--- config.mk ---
export PLATFORM = ihp-sg13g2
export DESIGN_NAME = cfg_reg_bank_arbiter_flat
export DESIGN_NICKNAME = d
export VERILOG_FILES = /design/src/rtl/cfg_reg_bank_arbiter_pkg.sv /design/src/rtl/cfg_reg_bank_arbiter_if.sv /design/src/rtl/cfg_reg_bank_arbiter_rr_priority_pick.sv /design/src/rtl/cfg_reg_bank_arbiter.sv /design/src/flat_wrapper.sv
export SDC_FILE = /design/constraint.sdc
export NUM_CORES = 1
export LEC_CHECK = 0
export ABC_AREA = 1
export BUFFER_PORTS_ARGS = -buffer_cell sg13g2_buf_4
export CAP_MARGIN = 20
export CORE_MARGIN = 30
export CORE_UTILIZATION = 50
export CTS_CLUSTER_DIAMETER = 200
export DETAILED_ROUTE_END_ITERATION = 8
export GPL_TIMING_DRIVEN = 0
export HOLD_SLACK_MARGIN = 0.12
export PLACE_DENSITY = 0.86
export SETUP_SLACK_MARGIN = 0.1
export SKIP_LAST_GASP = 1
export SYNTH_ARGS = -nofsm -noshare
export SYNTH_HDL_FRONTEND = slang
export SYNTH_SLANG_ARGS = --single-unit
--- constraint.sdc ---
create_clock -name clk -period 7.94 [get_ports clk]
set_clock_uncertainty 0.1 [all_clocks]
set_input_delay 1.588 -clock clk [delete_from_list [all_inputs] [get_ports clk]]
set_output_delay 1.588 -clock clk [all_outputs]
set_load 0.05 [all_outputs]
--- src/rtl/cfg_reg_bank_arbiter_pkg.sv ---
// Shared constants and helpers for the configuration register bank arbiter.
package cfg_reg_bank_arbiter_pkg;

    localparam int MAX_REQ = 8;
    localparam int BCW     = 4;

    function automatic int clog2(input int n);
        int r;
        r = 0;
        while ((1 << r) < n) r++;
        return r;
    endfunction

endpackage

--- src/rtl/cfg_reg_bank_arbiter_if.sv ---
// Requester write channel plus register-bank and notification outputs.
interface cfg_reg_bank_arbiter_if #(
    parameter int NUM_REQ  = 4,
    parameter int WIDTH    = 32,
    parameter int NUM_REGS = 6,
    parameter int AW       = 3
);
    import cfg_reg_bank_arbiter_pkg::*;

    localparam int OW = clog2(NUM_REQ);

    logic [NUM_REQ-1:0]        req_valid;
    logic [NUM_REQ-1:0]        req_lock;
    logic [NUM_REQ*AW-1:0]     req_addr;
    logic [NUM_REQ*WIDTH-1:0]  req_data;
    logic [NUM_REQ-1:0]        req_ready;
    logic [NUM_REGS*WIDTH-1:0] reg_q;
    logic                      wr_valid;
    logic [OW-1:0]             wr_owner;
    logic [AW-1:0]             wr_addr;
    logic                      err_addr;

    modport master (
        output req_valid, req_lock, req_addr, req_data,
        input  req_ready, reg_q, wr_valid, wr_owner, wr_addr, err_addr
    );

    modport slave (
        input  req_valid, req_lock, req_addr, req_data,
        output req_ready, reg_q, wr_valid, wr_owner, wr_addr, err_addr
    );

endinterface

--- src/rtl/cfg_reg_bank_arbiter_rr_priority_pick.sv ---
// Rotating priority picker: first valid requester at or after ptr, wrapping.
// Purely combinational, no backpressure of its own.
module rr_priority_pick #(
    parameter int N  = 4,
    parameter int IW = 2
) (
    input  logic [N-1:0]  valid_i,
    input  logic [IW-1:0] ptr_i,
    output logic [N-1:0]  gnt_o,
    output logic [IW-1:0] idx_o,
    output logic          any_o
);
    logic [IW:0] cand;

    always_comb begin
        gnt_o = '0;
        idx_o = '0;
        any_o = 1'b0;
        cand  = '0;
        for (int k = 0; k < N; k++) begin
            cand = {1'b0, ptr_i} + (IW+1)'(k);
            if (cand >= (IW+1)'(N)) cand = cand - (IW+1)'(N);
            if (!any_o && valid_i[cand[IW-1:0]]) begin
                any_o = 1'b1;
                idx_o = cand[IW-1:0];
            end
        end
        gnt_o[idx_o] = any_o;
    end

endmodule

--- src/rtl/cfg_reg_bank_arbiter.sv ---
// Round-robin shared config register bank with bounded burst lock.
// Grant is combinational; writes land and notify one cycle after acceptance.
module cfg_reg_bank_arbiter
    import cfg_reg_bank_arbiter_pkg::*;
#(
    parameter int NUM_REQ   = 4,
    parameter int WIDTH     = 32,
    parameter int NUM_REGS  = 6,
    parameter int AW        = 3,
    parameter int MAX_BURST = 4
) (
    input  logic                 clk,
    input  logic                 rst,
    cfg_reg_bank_arbiter_if.slave bus
);
    localparam int IW = clog2(NUM_REQ);

    logic [NUM_REQ-1:0] gnt;
    logic [IW-1:0]      win_idx;
    logic               any_vld;
    logic               accept;
    logic               in_range;
    logic               win_lock;
    logic [AW-1:0]      win_addr;
    logic [WIDTH-1:0]   win_data;

    logic [IW-1:0]      ptr_q, ptr_d;
    logic [BCW-1:0]     burst_cnt_q, burst_cnt_d;
    logic [WIDTH-1:0]   bank_q [NUM_REGS];
    logic               wr_valid_q;
    logic               err_addr_q;
    logic [IW-1:0]      wr_owner_q;
    logic [AW-1:0]      wr_addr_q;

    rr_priority_pick #(.N(NUM_REQ), .IW(IW)) u_pick (
        .valid_i (bus.req_valid),
        .ptr_i   (ptr_q),
        .gnt_o   (gnt),
        .idx_o   (win_idx),
        .any_o   (any_vld)
    );

    assign bus.req_ready = rst ? '0 : gnt;
    assign accept        = any_vld & ~rst;
    assign win_addr      = bus.req_addr[int'(win_idx)*AW +: AW];
    assign win_data      = bus.req_data[int'(win_idx)*WIDTH +: WIDTH];
    assign win_lock      = bus.req_lock[win_idx];
    assign in_range      = ({1'b0, win_addr} < (AW+1)'(NUM_REGS));

    // Locked owner keeps priority until MAX_BURST writes; any idle cycle ends the burst.
    always_comb begin
        ptr_d       = ptr_q;
        burst_cnt_d = '0;
        if (accept) begin
            if (win_lock && (({1'b0, burst_cnt_q} + (BCW+1)'(1)) < (BCW+1)'(MAX_BURST))) begin
                ptr_d       = win_idx;
                burst_cnt_d = burst_cnt_q + BCW'(1);
            end else begin
                ptr_d = (win_idx == IW'(NUM_REQ-1)) ? '0 : win_idx + IW'(1);
            end
        end
    end

    always_ff @(posedge clk or posedge rst) begin
        if (rst) begin
            ptr_q       <= '0;
            burst_cnt_q <= '0;
            wr_valid_q  <= 1'b0;
            err_addr_q  <= 1'b0;
            wr_owner_q  <= '0;
            wr_addr_q   <= '0;
            for (int r = 0; r < NUM_REGS; r++) bank_q[r] <= '0;
        end else begin
            ptr_q       <= ptr_d;
            burst_cnt_q <= burst_cnt_d;
            wr_valid_q  <= accept & in_range;
            err_addr_q  <= accept & ~in_range;
            if (accept) begin
                wr_owner_q <= win_idx;
                wr_addr_q  <= win_addr;
            end
            if (accept && in_range) bank_q[win_addr] <= win_data;
        end
    end

    for (genvar r = 0; r < NUM_REGS; r++) begin : g_regq
        assign bus.reg_q[r*WIDTH +: WIDTH] = bank_q[r];
    end

    assign bus.wr_valid = wr_valid_q;
    assign bus.err_addr = err_addr_q;
    assign bus.wr_owner = wr_owner_q;
    assign bus.wr_addr  = wr_addr_q;

endmodule

--- src/flat_wrapper.sv ---
// flat-port wrapper written by rule: the top's interface ports become plain ports
module cfg_reg_bank_arbiter_flat import cfg_reg_bank_arbiter_pkg::*;
#(
    parameter int NUM_REQ   = 4,
    parameter int WIDTH     = 32,
    parameter int NUM_REGS  = 6,
    parameter int AW        = 3,
    parameter int MAX_BURST = 4
)
  (clk, rst, bus_req_valid, bus_req_lock, bus_req_addr, bus_req_data, bus_req_ready, bus_reg_q, bus_wr_valid, bus_wr_owner, bus_wr_addr, bus_err_addr);
  cfg_reg_bank_arbiter_if #(.NUM_REQ(NUM_REQ), .WIDTH(WIDTH), .NUM_REGS(NUM_REGS), .AW(AW)) bus_i ();
  input  logic clk;
  input  logic rst;
  input wire logic [$bits(bus_i.req_valid)-1:0] bus_req_valid;
  input wire logic [$bits(bus_i.req_lock)-1:0] bus_req_lock;
  input wire logic [$bits(bus_i.req_addr)-1:0] bus_req_addr;
  input wire logic [$bits(bus_i.req_data)-1:0] bus_req_data;
  output wire logic [$bits(bus_i.req_ready)-1:0] bus_req_ready;
  output wire logic [$bits(bus_i.reg_q)-1:0] bus_reg_q;
  output wire logic [$bits(bus_i.wr_valid)-1:0] bus_wr_valid;
  output wire logic [$bits(bus_i.wr_owner)-1:0] bus_wr_owner;
  output wire logic [$bits(bus_i.wr_addr)-1:0] bus_wr_addr;
  output wire logic [$bits(bus_i.err_addr)-1:0] bus_err_addr;
  assign bus_i.req_valid = bus_req_valid;
  assign bus_i.req_lock = bus_req_lock;
  assign bus_i.req_addr = bus_req_addr;
  assign bus_i.req_data = bus_req_data;
  assign bus_req_ready = bus_i.req_ready;
  assign bus_reg_q = bus_i.reg_q;
  assign bus_wr_valid = bus_i.wr_valid;
  assign bus_wr_owner = bus_i.wr_owner;
  assign bus_wr_addr = bus_i.wr_addr;
  assign bus_err_addr = bus_i.err_addr;
  cfg_reg_bank_arbiter #(.NUM_REQ(NUM_REQ), .WIDTH(WIDTH), .NUM_REGS(NUM_REGS), .AW(AW), .MAX_BURST(MAX_BURST)) u_core (.clk(clk), .rst(rst), .bus(bus_i));
endmodule
==> impl_metrics.json, run 1 <==
{
  "rows": 49,
  "clkTransAtPathRegs_ns": 0.03,
  "finalCritPeriodShare_pct": 58.81,
  "io_pins": 353,
  "min_path_cells": 1,
  "crit_type": "input pin to primary output",
  "ff2ff_path_depth": 23,
  "die_y_um": 248.5,
  "drc_errors": 0,
  "r2r_slack_ns": 4.42,
  "syn_avg_cell_area_um2": 16.00,
  "status": "complete, no violations",
  "holdWs_ns": 0.1731,
  "grt_pass1_vias": 9814,
  "area_delta_synth_final_pct": 41.59,
  "drv_slew": 0,
  "cp-end-kind": "primary output",
  "hold_viol": 0,
  "place.gp.congestion": 0.6087,
  "slew-limit-headroom_pct": 85.55,
  "yosys.area.top_type_share_pct": 56.01,
  "grtUsageTotal_pct": 12.12,
  "grt_pass1_wl_mm": 82.61,
  "via_per_inst": 6.138,
  "rsz0062_at_grt": "false",
  "place_hpwl_mm": 47.64,
  "wl_metal2_mm": 29.80,
  "min_period_ns": 4.670,
  "taps": 0,
  "dieArea_um2": 61730,
  "final_cell_mix": "469 x nand2_1, 395 x buf_4, 203 x dfrbpq_1, 201 x nand3_1, 126 x buf_1",
  "synth_area_um2": 17760,
  "wl_metal3_mm": 25.76,
  "cpPeakStageDelay_ns": 0.26,
  "ctsHoldBuffers": 0,
  "nets": 1761,
  "holdPathEnd": "u_core.burst_cnt_q[0]",
  "crit_chain": "buf_4, inv_1, buf_1, buf_1, o21ai_1, buf_1, buf_1, nor3_1, buf_4",
  "drv_fanout": 0,
  "synth_warnings": 1,
  "drt_iter0_drc": 585,
  "r2r-end": "u_core.bus.reg_q[99]",
  "port_buffers": 352,
  "clk_path_buf_depth": 3,
  "grt_max_degree": 9,
  "drtPass1Iterations": 4,
  "start_util_pct": 50.95,
  "routed_wl_mm": 58.15,
  "cp_data_arrival_time_ns": 2.98,
  "cts_resized": 0,
  "antenna_found_initial": 0,
  "core_area_um2": 34850,
  "wl_per_cell_um": 36.07,
  "hold_start": "u_core.burst_cnt_q[0]",
  "critical_path.startpoint_type": "input pin",
  "htree_num_levels": 2,
  "tritoncts": "done",
  "clkLatencyLatePin_ns": 0.30,
  "yosysSeqAreaShare_pct": 56.01,
  "die_x_um": 248.5,
  "hold_class": "register to register",
  "required_ns": 6.25,
  "ys_ff_latch": 203,
  "timing.fmax_mhz": 214.2,
  "cts-root-buf": "buf_8",
  "ant_nets": 0,
  "cts.sinks": 203,
  "cp_max_fo": 8,
  "crit_top_cell": "buf_1",
  "crit_slowest_cell": "buf_1",
  "grt_overflow": 0,
  "timing.rr.start": "u_core.ptr_q[0]",
  "crit_family": "buffers and inverters",
  "crit_buf_inv": 7,
  "wl_metal4_mm": 2.580,
  "worst_pin_slew_ns": 0.3624,
  "diodes": 0,
  "cts_buffers": 31,
  "setup_viol": 0,
  "cts_setup_buffers": 0,
  "cap_viol_max_count": 0,
  "via_count": 9895,
  "synth_nets": 1260,
  "ys_types": 23,
  "ys_top_cells_by_area": "dfrbpq_1 56%, nand2_1 19%, nand3_1 10%",
  "syn-instance-count": 1110,
  "final_common_cell": "nand2_1",
  "drive_gt1_share_pct": 29.78,
  "synth_top_area_cell": "dfrbpq_1"
}
==> layout make-up <==
| type | instances | area (um2) |
|---|---|---|
| sequential | 203 | 9945 |
| fill | 1560 | 9709 |
| multi-input combinational | 806 | 6604 |
| timing repair buffer | 468 | 5951 |
| clock buffer | 34 | 1433 |
| buffer | 79 | 1078 |
| inverter | 22 | 130.6 |
==> logic make-up (layout without fill, tap and decap cells) <==
group,count (synthesis),in the layout,synth area share [%]
flip-flops,203,203,56.01
XOR/XNOR,2,2,0.1635
buffers and inverters,101,603,6.806
AND/OR/NAND/NOR,723,723,32.20
AO/OA/AOI/OAI,81,81,4.820
==> stage by stage <==
step | cells | worst slack (ns) | setup TNS (ns) | utilization (%) | instance area, um2
6_report | 1612 | 3.270 | 0 | 72.14 | 25140
5_1_grt | 1612 | 3.134 | 0 | 72.14 | 25140
4_1_cts | 1612 | 3.252 | 0 | 72.14 | 25140
3_3_place_gp | 1462 | -0.5594 | -0.5594 | 65.61 | 22870
2_1_floorplan | 1110 | 0.5131 | 0 | - | 17760
3_5_place_dp | 1578 | 3.255 | 0 | 68.03 | 23710
==> synth_stat cells <==
master / count
nor2_2: 8
buf_2: 16
dfrbpq_1: 203
a22oi_1: 64
nand3_1: 201
buf_4: 43
o21ai_1: 8
buf_8: 10
xor2_1: 1
nor3_1: 4
a21oi_1: 7
inv_1: 20
nand4_1: 1
nor2b_1: 2
nand2_2: 14
and2_1: 1
nor2_1: 22
a21o_1: 2
xnor2_1: 1
buf_1: 10
nor3_2: 1
inv_4: 2
nand2_1: 469
==> worst max-delay path by stage <==
stage	from	to	slack, ns	cells past startpoint
after global routing	rst	bus_req_ready[0]	3.13	9
after CTS	rst	bus_req_ready[0]	3.25	9
final	rst	bus_req_ready[0]	3.27	9
after floorplan	rst	bus_req_ready[0]	0.51	4
after detailed placement	rst	bus_req_ready[0]	3.25	9
after global placement	rst	bus_req_ready[0]	-0.56	6
==> metal layers <==
layer | GRT usage [%] | part of all wire (%) | vias up
Metal1 | - | - | 4842
Metal2 | 30.35 | 51 | 4700
Metal3 | 18.85 | 44 | 353
Metal4 | 0.4910 | 4.4 | 0
Metal5 | 0 | 0 | -
==> state kept, by name, summed over array words and instances, names as in the netlist <==
signal and count:
u_core.bus.wr_addr 3, u_core.bus.wr_valid 1, u_core.bus.wr_owner 2, u_core.bus.err_addr 1
u_core.burst_cnt_q 2, u_core.bus.reg_q 192, u_core.ptr_q 2
Power of run 1 is not shown: default switching activity piles up to over one toggle a cycle in this logic, so the estimate is an artifact.
==> run 2: changes to the inputs <==
- ABC_AREA: 1 -> 0
- PLACE_DENSITY: 0.86 -> 0.87
- clock period: 7.94 -> 4.7 ns (I/O delays scaled with it)
==> run 2 against run 1 <==
Net effect:
- sequential share of layout area is 3.1 points higher
- wire length is 20% lower
- final cell count is 40% lower
- first-iteration DRC count is 50% lower
==> impl_metrics.json, run 2 <==
{
  "status": "complete, no violations",
  "switching_power_w": 0.003118,
  "synth_area_um2": 16350,
  "required_ns": 3.66,
  "cp-end-kind": "primary output",
  "synth_comb_area_leader": "multiplexers",
  "worst_pin_slew_ns": 0.4161,
  "nets": 1121,
  "ys_ff_latch": 203,
  "syn-instance-count": 527,
  "cts.sinks": 203,
  "grtUsageTotal_pct": 10.38,
  "via_per_inst": 6.191,
  "ys_top_cells_by_area": "dfrbpq_1 61%, mux2_1 22%, mux4_1 8.2%",
  "drc_errors": 0,
  "drt_iter0_drc": 292,
  "largest_reg_flops": 192,
  "crit_type": "input pin to primary output",
  "core_area_um2": 32060,
  "grt_pass1_vias": 6636,
  "power_w": 0.009262,
  "routed_wl_mm": 46.62,
  "power.share.switching_pct": 33.66,
  "final_common_cell": "buf_4",
  "rsz0062_at_grt": "false",
  "synthFlopType": "dfrbpq_1",
  "final_cell_mix": "354 x buf_4, 203 x dfrbpq_1, 197 x mux2_1, 66 x buf_1, 41 x buf_16",
  "port_buffers": 351,
  "clkLatencyLatePin_ns": 0.30,
  "taps": 0,
  "via_count": 6018,
  "place_hpwl_mm": 38.48,
  "wl_per_cell_um": 47.97,
  "synth_xor_area_share_pct": 0.1776,
  "tns_ns": 0,
  "cp_max_fo": 8,
  "drv_slew": 0,
  "synth_nets": 677,
  "die_y_um": 240.8,
  "cts_buffers": 31,
  "area_delta_synth_final_pct": 42.61,
  "diodes": 0,
  "antenna_found_initial": 0,
  "synth_top_area_cell": "dfrbpq_1",
  "p_comb_share_pct": 42.8,
  "synth_warnings": 1,
  "power_density_nw_per_um2": 397.3,
  "clk_path_buf_depth": 3,
  "ir_worst_vdd_uv": 3913,
  "cap_viol_max_count": 0,
  "clockPowerShare_pct": 15.9,
  "dieArea_um2": 57990,
  "rows": 47,
  "ctsHoldBuffers": 0,
  "clkTransAtPathRegs_ns": 0.03,
  "finalCritPeriodShare_pct": 81.05,
  "slew-limit-headroom_pct": 83.40,
  "grt_use_metal4_pct": 0.3443,
  "place.gp.congestion": 0.6264,
  "grt_util_metal3_pct": 16.83,
  "total_leakage_power_nw": 809.6,
  "critical_path.startpoint_type": "input pin",
  "ys_types": 29,
  "die_x_um": 240.8,
  "htree_num_levels": 2,
  "cts-root-buf": "buf_8",
  "top_usage_layer": "Metal2",
  "cp_data_arrival_time_ns": 2.77,
  "grt_pass1_wl_mm": 64.38,
  "syn_avg_cell_area_um2": 31.02,
  "start_util_pct": 50.98,
  "synthMuxAreaShare_pct": 30.02,
  "synthSimpleGateAreaFrac_pct": 2.264,
  "drv_fanout": 0,
  "grt_max_degree": 9,
  "fillers": 1240,
  "p_seq_share_pct": 41.3,
  "tritoncts": "done",
  "yosys.area.top_type_share_pct": 60.83,
  "grt_use_metal2_pct": 25.25,
  "ant_nets": 0,
  "drive_gt1_share_pct": 43.83,
  "synth_common_cells": "203 x dfrbpq_1, 197 x mux2_1, 35 x mux4_1",
  "timing.fmax_mhz": 262.5,
  "grt_overflow": 0,
  "setup_viol": 0,
  "hold_class": "register to register",
  "min_period_ns": 3.809,
  "internal-power_w": 0.006143,
  "yosysMostFrequentCell": "dfrbpq_1",
  "drtPass1Iterations": 4,
  "io_pins": 353,
  "synth_compound_area_share_pct": 0.5993,
  "cts_resized": 0,
  "yosysSeqAreaShare_pct": 60.83,
  "cts_setup_buffers": 0,
  "hold_viol": 0
}
## run 2: path summary, 6_finish.rpt
kind,cells past startpoint,from,slack (ns),endpoint
max,12,bus_req_valid[3],0.89,bus_req_ready[1]
min in group asynchronous,4,rst,1.21,u_core.bus.reg_q[52]
min,2,u_core.bus.wr_owner[1],0.19,u_core.bus.wr_owner[1]
min reg2reg,2,u_core.bus.wr_owner[1],0.19,u_core.bus.wr_owner[1]
max reg2reg,10,u_core.ptr_q[0],2.29,u_core.bus.reg_q[183]
max in group asynchronous,6,rst,2.68,u_core.bus.reg_q[32]
## run 2: cell type report
type	instances	area, um2	area share [%]
Clock buffer	34	1433	6.148
Buffer	38	974.3	4.179
Sequential cell	203	9945	42.66
Inverter	4	25.40	0.1090
Multi-Input combinational cell	282	5405	23.18
Timing Repair Buffer	411	5530	23.72
## run 2: metal layers
layer,routed length [um],vias to the layer above
Metal1,-,3023
Metal2,24690,2935
Metal3,21220,60
Metal4,713,0
Metal5,0,-
## run 2: metrics by stage
step	area (um2)	hold slack (ns)	setup WS, ns	cells	util [%]
global route	23310	0.2061	0.7126	972	72.71
detailed placement	21880	0.1855	0.8433	938	68.24
global placement	21440	0.1658	0.2637	878	66.88
floorplan	16350	0.1552	0.5846	527	-
CTS	23310	0.1942	0.8428	972	72.71
finish	23310	0.1913	0.8907	972	72.71
## run 2: worst max-delay path, stage by stage
cell and delay [ns]:
buf_4 0.07, nor2b_2 0.06, nand3_1 0.09, nand4_1 0.07, buf_8 0.09, buf_8 0.08, buf_1 0.33, buf_2 0.21
buf_1 0.33, inv_1 0.20, nor3_1 0.13, buf_4 0.17
## run 2: logic make-up (layout without fill, tap and decap cells)
family                    count (synthesis)  count (layout)
AOI/OAI and AO/OA                        10              10
buffers and inverters                    42             487
and+or+nand+nor                          38              38
xor gates and xnor gates                  2               2
DFF                                     203             203
muxes                                   232             232
## run 2: power by group through the flow
stage	combinational (W)	clock, W	sequential (W)
finish	0.00396	0.00147	0.00383
floorplan	0.00110	0	0.00510
CTS	0.00401	0.00148	0.00383
global route	0.00413	0.00153	0.00389
detailed placement	0.00400	0	0.00383
global placement	0.00390	0	0.00382
(Power assumes the default switching activity.)
==> run 3: changes to the inputs <==
- ABC_AREA: 0 -> 1
- PLACE_DENSITY: 0.87 -> 0.86
- clock period: 4.7 -> 3.9 ns (I/O delays scaled with it)
==> run 3 against run 2 <==
Net effect:
- sequential share of layout area is 3.1 points lower
- die area is 6.4% higher
- first-iteration DRC count grew to 2.9 times the previous value
- wire length is 28% higher
- clock-buffer cell count stayed put
- register-to-register slack worse by 1.9 ns
- setup slack worse by 0.54 ns
- hold slack worse by 0.023 ns
- flip-flop and latch count stayed put
==> impl_metrics.json, run 3 (synthesis gave the netlist of run 1 again) <==
{
  "status": "complete, no violations",
  "required_ns": 3.98,
  "tritoncts": "done",
  "largest_reg_flops": 192,
  "startpoint": "u_core.ptr_q[0]",
  "finalCritPeriodShare_pct": 90.95,
  "worst_pin_slew_ns": 0.3692,
  "taps": 0,
  "final_cell_mix": "469 x nand2_1, 395 x buf_4, 203 x dfrbpq_1, 201 x nand3_1, 123 x buf_1",
  "rsz0062_at_grt": "false",
  "routed_wl_mm": 59.79,
  "cp_data_arrival_time_ns": 3.62,
  "crit_chain": "buf_8, buf_1, xnor2_1, nor2_2, o21ai_1, nand3_1, buf_8, buf_1, nor2_2, buf_4, buf_1, nand2_1, o21ai_1, nor2_1, nor2_2, buf_8, buf_1, buf_8, buf_1, buf_4, buf_1, nand3_1, nand2_1",
  "drc_errors": 0,
  "hold_start": "u_core.burst_cnt_q[0]",
  "fin_cells": 1609,
  "cts_buffers": 31,
  "multiInputGateArea_um2": 6604,
  "grt_pass1_wl_mm": 85.84,
  "grt_max_degree": 9,
  "drtPass1Iterations": 4,
  "area_delta_synth_final_pct": 41.49,
  "cp_max_fo": 8,
  "grt_pass1_vias": 10290,
  "dpl_cell_area_um2": 23690,
  "rows": 49,
  "grtUsageTotal_pct": 12.58,
  "fillers": 1524,
  "setup_viol": 0,
  "drive_gt1_share_pct": 29.89,
  "clkTransAtPathRegs_ns": 0.03,
  "critical_path.startpoint_type": "register",
  "timing.rr.start": "u_core.ptr_q[0]",
  "wl_per_cell_um": 37.16,
  "min_path_cells": 1,
  "min_period_ns": 3.547,
  "core_area_um2": 34850,
  "drt_iter0_drc": 846,
  "ctsHoldBuffers": 0,
  "cts_resized": 0,
  "timing.fmax_mhz": 281.9,
  "diodes": 0,
  "hold_viol": 0,
  "r2r-end": "u_core.bus.reg_q[97]",
  "seq_area_um2": 9945,
  "die_x_um": 248.5,
  "cp-end-kind": "register",
  "final_cell_area_um2": 25130,
  "ant_nets": 0,
  "io_pins": 353,
  "tns_ns": 0,
  "cts-root-buf": "buf_8",
  "clkLatencyLatePin_ns": 0.30,
  "ff2ff_path_depth": 23,
  "slew-limit-headroom_pct": 85.28,
  "antenna_found_initial": 0,
  "clk_path_buf_depth": 3,
  "via_count": 10060,
  "crit_type": "register to register",
  "final_common_cell": "nand2_1",
  "cts.sinks": 203,
  "nets": 1758,
  "hold_class": "register to register",
  "place.gp.congestion": 0.6096,
  "dp.cells": 1575,
  "holdPathEnd": "u_core.burst_cnt_q[0]",
  "die_y_um": 248.5,
  "cpPeakStageDelay_ns": 0.26,
  "crit_slowest_cell": "dfrbpq_1",
  "start_util_pct": 50.95,
  "drv_slew": 0,
  "dieArea_um2": 61730,
  "drv_fanout": 0,
  "via_per_inst": 6.250,
  "r2r_slack_ns": 0.35,
  "crit_top_cell": "buf_1",
  "cts_setup_buffers": 0,
  "cap_viol_max_count": 0,
  "grt_overflow": 0,
  "port_buffers": 352,
  "place_hpwl_mm": 48.11,
  "htree_num_levels": 2
}
[run 3: changes by cell type in the layout (fill, tap and decap cells not counted), moves of 41 or more]
cell	change
nand3_1	+198
mux2_1	-197
a22oi_1	+64
buf_1	+57
nand2_1	+463
buf_4	+41
[run 3: worst max-delay path by stage]
| stage | slack [ns] | to | cells after the start |
|---|---|---|---|
| 2_1_floorplan | 0.51 | bus_req_ready[0] | 4 |
| 3_3_place_gp | 0.28 | bus_req_ready[0] | 6 |
| 3_5_place_dp | 0.13 | u_core.bus.reg_q[98] | 25 |
| 4_1_cts | 0.37 | u_core.bus.reg_q[97] | 23 |
| 5_1_grt | 0.11 | u_core.bus.reg_q[98] | 23 |
| 6_report | 0.35 | u_core.bus.reg_q[97] | 23 |
[run 3: layout make-up]
| type | instances | share of cell area (%) |
|---|---|---|
| Multi-Input combinational cell | 806 | 26.29 |
| Timing Repair Buffer | 465 | 23.60 |
| Buffer | 79 | 4.289 |
| Clock buffer | 34 | 5.705 |
| Sequential cell | 203 | 39.58 |
| Inverter | 22 | 0.5416 |
[run 3: stage by stage]
step / hold slack [ns] / utilization [%] / worst slack (ns)
after floorplan: 0.1451 / - / 0.5096
after global placement: 0.1569 / 65.63 / 0.2844
after detailed placement: 0.1623 / 67.98 / 0.1283
after CTS: 0.1705 / 72.10 / 0.3738
after global routing: 0.1843 / 72.10 / 0.1101
final: 0.1686 / 72.10 / 0.3529
[run 3: critical path: cells and delay by family, from the launching register on]
family | cells | cell delay [ns]
AOI/OAI and AO/OA | 2 | 0.18
xor gates and xnor gates | 1 | 0.20
DFF | 1 | 0.26
buffers and inverters | 12 | 1.90
and+or+nand+nor | 8 | 0.78
[run 3: per-layer routing]
metal	track usage (%)	routed length [um]	vias up
Metal5	0	50	-
Metal1	-	-	4829
Metal3	19.41	26110	383
Metal4	1.277	3174	7
Metal2	30.93	30460	4837
Power of run 3 is left out for the same reason.
